--- config.mk ---
export PLATFORM = asap7
export DESIGN_NAME = seq_shifter_flat
export DESIGN_NICKNAME = d
export VERILOG_FILES = /design/src/rtl/seq_shifter_if.sv /design/src/rtl/seq_shifter.sv /design/src/flat_wrapper.sv
export SDC_FILE = /design/constraint.sdc
export NUM_CORES = 1
export LEC_CHECK = 0
export ABC_CLOCK_PERIOD_IN_PS = 370
export BUFFER_PORTS_ARGS = -buffer_cell BUFx2_ASAP7_75t_R
export CAP_MARGIN = 20
export CORE_UTILIZATION = 55
export CORNER = BC
export CTS_CLUSTER_SIZE = 10
export DETAILED_ROUTE_END_ITERATION = 6
export PLACE_DENSITY = 0.88
export SLEW_MARGIN = 20
export SYNTH_ARGS = -nofsm -noshare
export SYNTH_HDL_FRONTEND = slang
export SYNTH_SLANG_ARGS = --single-unit
--- constraint.sdc ---
# times in ps, capacitances in fF
create_clock -name clk -period 370 [get_ports clk]
set_clock_uncertainty 10 [all_clocks]
set_input_delay 74 -clock clk [delete_from_list [all_inputs] [get_ports clk]]
set_output_delay 74 -clock clk [all_outputs]
set_load 1 [all_outputs]
--- src/rtl/seq_shifter_if.sv ---
// Handshake and data bundle between a shift requester and seq_shifter.
// The requester owns start/op/operands; the shifter owns status and result.
interface seq_shifter_if;
    logic        start;
    logic [1:0]  op;
    logic [31:0] data_in;
    logic [31:0] shamt;
    logic        busy;
    logic        done;
    logic [31:0] result;
    logic        carry_out;

    modport master (
        output start,
        output op,
        output data_in,
        output shamt,
        input  busy,
        input  done,
        input  result,
        input  carry_out
    );

    modport slave (
        input  start,
        input  op,
        input  data_in,
        input  shamt,
        output busy,
        output done,
        output result,
        output carry_out
    );
endinterface

--- src/rtl/seq_shifter.sv ---
// Iterative 32-bit shifter: one bit position per clock, with SLL/SRL/SRA/ROR
// and a carry_out holding the last bit shifted or rotated out.
//
// state    | meaning
// ---------+---------------------------------------------------------------
// ST_IDLE  | waiting for start; result/carry_out hold the previous answer
// ST_SHIFT | one shift step per clock, count down to terminal count of 1
// ST_DONE  | done pulse for one cycle, then back to ST_IDLE unconditionally
module seq_shifter (
    input  logic         clk,
    input  logic         rst,
    seq_shifter_if.slave bus
);

    typedef enum logic [1:0] {
        ST_IDLE  = 2'd0,
        ST_SHIFT = 2'd1,
        ST_DONE  = 2'd2
    } state_t;

    localparam logic [1:0] OP_SLL = 2'b00;
    localparam logic [1:0] OP_SRL = 2'b01;
    localparam logic [1:0] OP_SRA = 2'b10;

    state_t      state_q, state_d;
    logic [31:0] work_q,  work_d;
    logic [1:0]  op_q,    op_d;
    logic [4:0]  count_q, count_d;
    logic        carry_q, carry_d;
    logic [4:0]  shamt_lo;
    logic [32:0] step_out;
    logic        unused_shamt_hi;

    // Only a 5-bit amount is meaningful; the upper source bits are dropped.
    assign shamt_lo        = bus.shamt[4:0];
    assign unused_shamt_hi = ^bus.shamt[31:5];

    // One shift step; returns {bit shifted out, new working value}.
    function automatic logic [32:0] shift_step(input logic [1:0] op, input logic [31:0] v);
        case (op)
            OP_SLL:  shift_step = {v[31], v[30:0], 1'b0};
            OP_SRL:  shift_step = {v[0], 1'b0, v[31:1]};
            OP_SRA:  shift_step = {v[0], v[31], v[31:1]};
            default: shift_step = {v[0], v[0], v[31:1]};
        endcase
    endfunction

    assign step_out = shift_step(op_q, work_q);

    always_ff @(posedge clk) begin
        if (rst) begin
            state_q <= ST_IDLE;
            work_q  <= '0;
            op_q    <= '0;
            count_q <= '0;
            carry_q <= 1'b0;
        end else begin
            state_q <= state_d;
            work_q  <= work_d;
            op_q    <= op_d;
            count_q <= count_d;
            carry_q <= carry_d;
        end
    end

    always_comb begin
        state_d = state_q;
        work_d  = work_q;
        op_d    = op_q;
        count_d = count_q;
        carry_d = carry_q;

        case (state_q)
            ST_IDLE: begin
                if (bus.start) begin
                    work_d  = bus.data_in;
                    op_d    = bus.op;
                    count_d = shamt_lo;
                    carry_d = 1'b0;
                    state_d = (shamt_lo == 5'd0) ? ST_DONE : ST_SHIFT;
                end
            end
            ST_SHIFT: begin
                carry_d = step_out[32];
                work_d  = step_out[31:0];
                count_d = count_q - 5'd1;
                if (count_q == 5'd1) begin
                    state_d = ST_DONE;
                end
            end
            ST_DONE: begin
                state_d = ST_IDLE;
            end
            default: begin
                state_d = ST_IDLE;
            end
        endcase
    end

    assign bus.busy      = (state_q != ST_IDLE);
    assign bus.done      = (state_q == ST_DONE);
    assign bus.result    = work_q;
    assign bus.carry_out = carry_q;

endmodule

--- src/flat_wrapper.sv ---
// flat-port wrapper written by rule: the top's interface ports become plain ports
module seq_shifter_flat 
  (clk, rst, bus_start, bus_op, bus_data_in, bus_shamt, bus_busy, bus_done, bus_result, bus_carry_out);
  seq_shifter_if bus_i ();
  input  logic clk;
  input  logic rst;
  input wire logic [$bits(bus_i.start)-1:0] bus_start;
  input wire logic [$bits(bus_i.op)-1:0] bus_op;
  input wire logic [$bits(bus_i.data_in)-1:0] bus_data_in;
  input wire logic [$bits(bus_i.shamt)-1:0] bus_shamt;
  output wire logic [$bits(bus_i.busy)-1:0] bus_busy;
  output wire logic [$bits(bus_i.done)-1:0] bus_done;
  output wire logic [$bits(bus_i.result)-1:0] bus_result;
  output wire logic [$bits(bus_i.carry_out)-1:0] bus_carry_out;
  assign bus_i.start = bus_start;
  assign bus_i.op = bus_op;
  assign bus_i.data_in = bus_data_in;
  assign bus_i.shamt = bus_shamt;
  assign bus_busy = bus_i.busy;
  assign bus_done = bus_i.done;
  assign bus_result = bus_i.result;
  assign bus_carry_out = bus_i.carry_out;
  seq_shifter u_core (.clk(clk), .rst(rst), .bus(bus_i));
endmodule
# Word level (Yosys, flattened, before mapping)
# Index checks and enable logic that the tools add are counted.
[word_totals] regBits=42 in_bits=69 out_inout_bits=35 elab_cells=35
[classes] add_sub_neg=1 n_eq_ne=8 mux=11 reduce_logical=9
[ops] operator="33-bit one-hot mux with 3 select lines" n=1
[ops] operator="32-bit one-hot mux with 2 select lines" n=1
[ops] operator="32-bit 2-to-1 mux" n=1
[ops] operator="5-bit one-hot mux with 2 select lines" n=1
[ops] operator="2-bit 2-to-1 mux" n=3
[ops] operator="2-bit AND reduction" n=3
[ops] operator="5-bit by 1-bit == test with 1-bit output (second input constant)" n=1
[ops] operator="5-bit zero test" n=1
[ops] operator="5-bit 2-to-1 mux" n=1
[ops] operator="5-bit by 1-bit subtractor with 5-bit output (second input constant)" n=1
[ops] operator="2-bit by 1-bit == test with 1-bit output (second input constant)" n=2
[ops] operator="2-bit == test (second input constant)" n=2
[ops] operator="2-bit zero test" n=2
[ops] operator="2-bit inequality test (second input constant)" n=2
[ops] operator="2-bit one-hot mux with 2 select lines" n=1
[ops] operator="2-bit nonzero test" n=2
[ops] operator="3-bit AND reduction" n=1
[ops] operator="2-bit by 1-bit inequality test with 1-bit output (second input constant)" n=1
[ops] operator="1-bit one-hot mux with 2 select lines" n=1
[ops] operator="1-bit 2-to-1 mux" n=1

# Depth between registers and ports, before layout
# Gate-level depths: netlist of run 1.
[logic_depth] depth_word=4 depth_mapped=6

# Least setup slack after synthesis of run 1
# No wires, ideal clock.
[synth_timing] path_kind="flip-flop to output port" from="register u_core.state_q[0]" to="output bus_done" arrival_time_ps=110.9 slack_ps=175.1 path_stages_with_launch=4 path_cell_list="DFFHQNx1 > BUFx2 > BUFx2 > AND2x2"
[synth_between] elab_chain_cells=1
[synth_lines] item="from (decl)" line="seq_shifter.sv:25" source="state_t state_q, state_d;"
[synth_lines] item="from (signal assigned)" line="seq_shifter.sv:58" source="state_q <= state_d;"
[synth_lines] item="2-bit == test" line="seq_shifter.sv:101" source="assign bus.done = (state_q == ST_DONE);"
[synth_lines] item="to (decl)" line="flat_wrapper.sv:12" source="output wire logic [$bits(bus_i.done)-1:0] bus_done;"
# Every way passes these cells.

# Worst setup path in the final report of run 1
# Ends and elaborated chain as after synthesis.

==> out/qor.yml, run 1 <==
ys_seq_area_share_pct: 33.3
rsz0062_at_grt: "false"
synth_common_cells: "DFFHQNx1 (42), INVx1 (42), AO21x1 (37), OA211x2 (36)"
ir_drop_uv: 2540
io_pins: 104
cts_max_level: 2
clk-insertion-delay-late_ps: 39
cts-hold-fix-buffers: 0
firstDrtPassIters: 4
die_area_um2: 104
grt_max_degree: 40
critPathCaptureType: "output pin"
drive_above_1_share_pct: 39.1
worst-endpoint-required_ps: 286
synth_cell_types: 27
power.leakage_nw: 22.2
cp-start-kind: "flip-flop"
grt_pass1_wl_um: 1320
drc: 0
path_cells: "BUFx3 > AND2x2 > BUFx2"
hpwl_um: 570
diodes: 0
syn_area_um2: 36.8
numCtsBuffers: 5
setup_viol: 0
vias: 3107
portBuffers: 76
antenna_left: 0
synth-main-ff-cell: "DFFHQNx1"
worstPathArrival_ps: 161
track_usage_pct: 9.92
grt_pass1_vias: 3007
nets: 422
power_density_nw_per_um2: 11500
cp_max_fo: 39
routed_wl_um: 822
synthCells: 295
max_freq_ghz: 4.08
status: "finished, final reports clean"
syn2layout_area_growth_pct: 15.2
cts_buffer_depth: 2
synth.largest_area_cell: "DFFHQNx1"
avgSynthCellArea_um2: 0.125
ctsResizeCount: 0
start_util_pct: 55.8
core_area_um2: 66.0
worstSetupPathType: "reg -> out"
drv_cap: 0
routedWlPerCell_um: 1.99
hold_path_class: "in -> reg"
hold_viol_final: 0
tightest_slew_ps: 138
fin_setup_tns_ps: 0
ys_async_sr_fraction_pct: 0
synthTopCellsByArea: "DFFHQNx1 (33%), AO221x1 (12%), OA211x2 (11%)"
grt_overflow: 0
place.gp.congestion: 0.507
cts_sinks: 42
synth_nets: 364
final_cells: 413
crit_family: "buffers and inverters"
drt-vias-per-instance: 7.52
post-cts-setup-buffer-count: 0
finalMaxSlewViolations: 0
ys_ff_latch: 42
yosys_warnings: 1
synth_top_area_share_pct: 33.3
die_w_um: 10.2
period_share_pct: 66.2
maxSlewHeadroom_pct: 56.9
crit_buf_inv: 2
place_inst: 406
rows: 30
ctsRootBufferMaster: "BUFx2"
crit_slowest_cell: "DFFHQNx1"
total_power_mw: 0.488
cts_tree: "done"
dieHeight_um: 10.2
cpPeakStageDelay_ps: 47
fin_worst_hold_slack_ps: 31.7
clk_pin_slew_ps: 26
drt_iter0_drc: 136
min_period_ps: 245
per-stage QoR:
| stage | area, um2 | setup WS [ps] | util, % |
|---|---|---|---|
| after global routing | 42.4 | 119 | 64.3 |
| final | 42.4 | 125 | 64.3 |
| after detailed placement | 41.9 | 136 | 63.5 |
| after CTS | 42.4 | 123 | 64.3 |
| after global placement | 41.9 | 137 | 63.5 |
| after floorplan | 36.8 | 175 | - |
registers in the layout, summed over array words and instances, names as in the netlist:
| signal | flops |
|---|---|
| u_core.count_q | 5 |
| u_core.bus.carry_out | 1 |
| u_core.op_q | 2 |
| u_core.state_q | 2 |
| u_core.bus.result | 32 |
power breakdown:
part	internal [mW]	switching, mW
clock	0.0252	0.0524
sequential	0.201	0.0248
combinational	0.0910	0.0929
area by class of cell:
type	instances	area [um2]
Clock buffer	7	0.510
Fill cell	372	23.6
Inverter	44	1.97
Multi-Input combinational cell	180	20.1
Sequential cell	42	12.2
Tap cell	60	1.75
Timing Repair Buffer	80	5.89
cell families (layout without fill, tap and decap cells):
logic type / Yosys count / after routing / synth area share, %
simple gates: 32 / 32 / 8.19
compound gates: 148 / 148 / 46.3
buf+inv: 73 / 131 / 12.2
flops: 42 / 42 / 33.3
placed cells by master (no fill, tap or decap), types with 2 or more instances in the layout:
master    instances
BUFx3             4
AO221x1          30
AO21x1           37
BUFx2            83
AND3x1            4
NAND2x1           8
OR3x1             5
AND4x1            6
INVx1            42
AND2x2            4
OR5x1             2
DFFHQNx1         42
AO32x1            3
AOI21x1           2
OA21x2            7
OA211x2          36
OAI21x1          30
per-layer routing:
layer	vias up	wire, um	global-route usage, %
M6	0	0	0
M4	39	127	3.95
M2	1594	280	22.5
M1	1208	-	-
M5	0	29	2.73
M7	-	0	0
M3	266	384	19.3
worst paths after layout:
check	from	endpoint	slack [ps]	cells past startpoint
setup / recovery	u_core.state_q[0]	bus_done	125	3
hold / removal	rst	u_core.state_q[0]	32	2
setup reg to reg	u_core.state_q[0]	u_core.bus.result[21]	155	4
hold reg to reg	u_core.bus.carry_out	u_core.bus.carry_out	41	2
Note: power is estimated with default switching activity, not from simulation.
==> run 2, diff against run 1 <==
Settings changed: ABC_CLOCK_PERIOD_IN_PS 370 to 256, CORE_UTILIZATION 55 to 51, PLACE_DENSITY 0.88 to 0.83.
Clock period 370 ps to 256 ps, I/O delays scaled along.
==> out/qor.yml, run 2 (synthesized netlist as in run 1, its figures left out) <==
worstSetupPathType: "reg -> out"
cts_sinks: 42  # unchanged
track_usage_pct: 9.10  # -0.81 points
power_density_nw_per_um2: 16500  # +44%
core_area_um2: 70.5  # +6.8%
die_area_um2: 110  # +6.3%
reg2regPathDepth: 4  # unchanged
total_power_mw: 0.709  # +45%
power.leakage_nw: 22.6  # +1.8%
cts_tree: "done"
firstDrtPassIters: 4  # unchanged
drive_above_1_share_pct: 39.4  # +0.34 points
drt_iter0_drc: 119  # -13%
worst-endpoint-required_ps: 195  # -91 ps
vias: 3074  # -1.1%
fin_setup_tns_ps: 0  # unchanged
final_cell_area_um2: 42.9  # +0.96%
grt_max_degree: 39  # -2.5%
drv_cap: 0  # unchanged
crit_slowest_cell: "DFFHQNx1"
io_pins: 104  # unchanged
ctsResizeCount: 0  # unchanged
period_share_pct: 87.8
grt_pass1_wl_um: 1330  # +0.23%
cpPeakStageDelay_ps: 49  # +2 ps
diodes: 0  # unchanged
grt_overflow: 0  # unchanged
maxSlewHeadroom_pct: 72.0  # +15 points
critPathCaptureType: "output pin"
start_util_pct: 52.2  # -3.5 points
dieHeight_um: 10.5  # +3.1%
grt_pass1_vias: 2947  # -2.0%
syn2layout_area_growth_pct: 16.4
rsz0062_at_grt: "false"
min_period_ps: 225
hpwl_um: 562  # -1.4%
routedWlPerCell_um: 1.95  # -1.8%
rows: 31  # +3.3%
drt-vias-per-instance: 7.37  # -2.0%
antenna_left: 0  # unchanged
post-route-util_pct: 60.8  # -3.5 points
numCtsBuffers: 5  # unchanged
post-cts-setup-buffer-count: 0  # unchanged
hold_path_class: "in -> reg"
ctsRootBufferMaster: "BUFx2"
clk-insertion-delay-late_ps: 40  # about the same
routed_wl_um: 815  # -0.85%
drc: 0  # unchanged
path_cells: "BUFx3 > AND2x2 > BUFx2"
detailed_place.area_um2: 42.4  # +1.0%
ir_drop_uv: 3420  # +35%
nets: 425  # +0.71%
max_freq_ghz: 4.45
status: "finished, final reports clean"
cts_buffer_depth: 2  # unchanged
place.gp.congestion: 0.508  # +0.32%
cts_max_level: 2  # unchanged
worstPathArrival_ps: 164  # +3 ps
finalMaxSlewViolations: 0  # unchanged
whs_path_depth: 2  # unchanged
tightest_slew_ps: 89.7  # -48.2 ps
clk_pin_slew_ps: 27  # about the same
reg2reg_slack_ps: 59  # -96 ps
cts-hold-fix-buffers: 0  # unchanged
layout_commonest_cell: "BUFx2"
die_w_um: 10.5  # +3.1%
cp_max_fo: 38  # -2.6%
hold_viol_final: 0  # unchanged
setup_viol: 0  # unchanged
portBuffers: 76  # unchanged
largest_register_ffs: 32  # unchanged
cp-start-kind: "flip-flop"
layout_common_cells: "BUFx2 (81), INVx1 (42), DFFHQNx1 (42)"
## run 2: cell types whose count changed in the layout (fill, tap and decap cells not counted), sizes merged
| cell | previous run | this run |
|---|---|---|
| BUF | 87 | 89 |
## run 2: where the power goes
part	switching, mW	internal [mW]
registers	0.0354	0.291
clock network	0.0776	0.0360
logic	0.134	0.135
## run 2: metrics by stage
| step | worst slack (ps) | instances | hold WS (ps) |
|---|---|---|---|
| after global routing | 21.6 | 417 | 7.16 |
| after floorplan | 83.9 | 295 | 35.9 |
| final | 31.3 | 417 | 8.92 |
| after CTS | 28.9 | 417 | 8.71 |
| after global placement | 53.9 | 411 | 38.1 |
| after detailed placement | 54.8 | 411 | 38.2 |
## run 2: path summary, 6_finish.rpt
path,start,to
max,u_core.state_q[0],bus_done
min,rst,u_core.state_q[0]
max reg2reg,u_core.state_q[1],u_core.bus.result[23]
min reg2reg,u_core.bus.carry_out,u_core.bus.carry_out
## run 2: per-layer routing
metal / routed length (um) / track usage [%]
M2: 295 / 20.2
M3: 384 / 17.8
M4: 103 / 3.34
M5: 31 / 3.06
M6: 0 / 0
M7: 0 / 0
## run 2: area by class of cell
type / instances / area [um2]
clock buffer: 6 / 0.481
inverter: 44 / 1.97
multi-input combinational: 180 / 20.1
timing repair buffer: 83 / 6.27
sequential: 42 / 12.2
tap: 62 / 1.81
fill: 432 / 27.7
## run 2: critical path, delay by kind of cell, from the launching register on
family	cells	cell delay [ps]
and+or+nand+nor	1	24
buffers and inverters	2	47
DFF	1	49
==> run 3, diff against run 2 <==
Settings changed: BUFFER_PORTS_ARGS -buffer_cell BUFx2_ASAP7_75t_R to not set, CORE_UTILIZATION 51 to 65, CTS_BUF_LIST set to BUFx4_ASAP7_75t_R, DONT_BUFFER_PORTS set to 1, PLACE_DENSITY 0.83 to 0.85.
==> out/qor.yml, run 3 (synthesized netlist as in run 1, its figures left out) <==
status: "finished, final reports clean"
grt_pass1_wl_um: 1200  # -9.8%
wl_m2_um: 251  # -15%
start_util_pct: 67.8  # +16 points
fin_setup_tns_ps: 0  # unchanged
clk_pin_slew_ps: 18  # -8 ps
drt_iter0_drc: 95  # -20%
ctsRootBufferMaster: "BUFx4"
p_sw_mw: 0.242  # -2.1%
rows: 27  # -13%
period_share_pct: 83.5  # -4.3 points
portBuffers: 0  # -100%
diodes: 0  # unchanged
dieHeight_um: 9.53  # -9.2%
detailed_place.area_um2: 36.5  # -14%
post-route-util_pct: 68.7  # +7.9 points
dr_wl_m4_um: 127  # +23%
antenna_left: 0  # unchanged
hold_viol_final: 0  # unchanged
cts_max_level: 2  # unchanged
min_period_ps: 214  # -10.9 ps
top_layer: "M5"
worstSetupPathType: "reg -> out"
largest_register_ffs: 32  # unchanged
worst-endpoint-required_ps: 195  # about the same
pwr-share-seq_pct: 47.4  # +1.3 points
die_area_um2: 90.8  # -18%
cp_max_fo: 38  # unchanged
internal_power_mw: 0.447  # -3.3%
hold_path_class: "in -> reg"
tightest_slew_ps: 87.2  # -2.53 ps
cts-hold-fix-buffers: 1  # +1
worstPathArrival_ps: 153  # -11 ps
max_freq_ghz: 4.68  # +5.1%
fillCellCount: 303  # -30%
grt_pass1_vias: 2610  # -11%
final_cell_area_um2: 37.3  # -13%
hp-start: "rst"
numCtsBuffers: 5  # unchanged
place.gp.congestion: 0.540  # +6.3%
drive_above_1_share_pct: 23.8  # -16 points
cp-startpoint: "u_core.state_q[0]"
power.leakage_nw: 19.3  # -15%
clkPwrFrac_pct: 19.3  # +3.3 points
drc: 0  # unchanged
core_area_um2: 54.3  # -23%
ctsResizeCount: 0  # unchanged
grt_overflow: 0  # unchanged
io_pins: 104  # unchanged
cp-start-kind: "flip-flop"
firstDrtPassIters: 4  # unchanged
drv_cap: 0  # unchanged
setup_viol: 0  # unchanged
cts_sinks: 42  # unchanged
drt-vias-per-instance: 8.56  # +16%
hpwl_um: 526  # -6.5%
track_usage_pct: 10.2  # +1.1 points
layout_common_cells: "INVx1 (42), DFFHQNx1 (42), AO21x1 (37)"
post-cts-setup-buffer-count: 0  # unchanged
vias: 2875  # -6.5%
syn2layout_area_growth_pct: 1.27
maxSlewHeadroom_pct: 72.7  # +0.79 points
nets: 350  # -18%
rsz0062_at_grt: "false"
critPathCaptureType: "output pin"
routed_wl_um: 764  # -6.3%
ir_drop_uv: 3740  # +9.2%
cts_tree: "done"
power_density_nw_per_um2: 18500  # +12%
die_w_um: 9.53  # -9.2%
combPwrFrac_pct: 33.2  # -4.7 points
cts_buffer_depth: 2  # unchanged
grt_max_degree: 39  # unchanged
finalMaxSlewViolations: 0  # unchanged
dr_wl_m3_um: 337  # -12%
p_sw_share_pct: 35.1  # +0.27 points
clk-insertion-delay-late_ps: 43  # +3 ps
routedWlPerCell_um: 2.27  # +16%
worstReg2RegStart: "u_core.state_q[1]"
## run 3: worst paths after layout
kind / to / slack [ps] / depth (start not counted)
max reg2reg: u_core.bus.result[13] / 62 / 4
min reg2reg: u_core.bus.carry_out / 39 / 2
min: u_core.state_q[0] / 4 / 2
max: bus_done / 42 / 2
## run 3: through the flow
stage	total power, mW	hold WS (ps)	instances	setup WS [ps]
2_1_floorplan	0.555	35.9	295	83.9
3_3_place_gp	0.560	36.6	327	64.1
3_5_place_dp	0.562	36.6	327	63.7
4_1_cts	0.689	4.20	336	40.7
5_1_grt	0.708	2.58	336	35.3
6_report	0.688	4.32	336	42.2
## run 3: area by class of cell
class / instances / area [um2] / area share [%]
Clock buffer: 5 / 0.510 / 1.37
Inverter: 44 / 1.97 / 5.28
Multi-Input combinational cell: 180 / 20.1 / 53.8
Timing Repair Buffer: 8 / 0.744 / 1.99
Clock inverter: 3 / 0.175 / 0.469
Tap cell: 54 / 1.57 / 4.22
Sequential cell: 42 / 12.2 / 32.8
## run 3: worst max-delay path, cell delays in order (launching register included)
cell and delay [ps]:
DFFHQNx1 48, BUFx3 38, AND2x2 24
## run 3: power by group through the flow
| stage | logic (mW) | clock network, mW | registers [mW] |
|---|---|---|---|
| floorplan | 0.224 | 0 | 0.331 |
| global placement | 0.225 | 0 | 0.335 |
| detailed placement | 0.227 | 0 | 0.335 |
| CTS | 0.228 | 0.134 | 0.326 |
| global route | 0.239 | 0.140 | 0.328 |
| finish | 0.229 | 0.133 | 0.326 |
## run 3: metal layers
| metal | up-vias | track usage [%] |
|---|---|---|
| M7 | - | 0 |
| M1 | 1065 | - |
| M4 | 46 | 5.24 |
| M5 | 0 | 3.31 |
| M6 | 0 | 0 |
| M3 | 296 | 19.5 |
| M2 | 1468 | 22.1 |
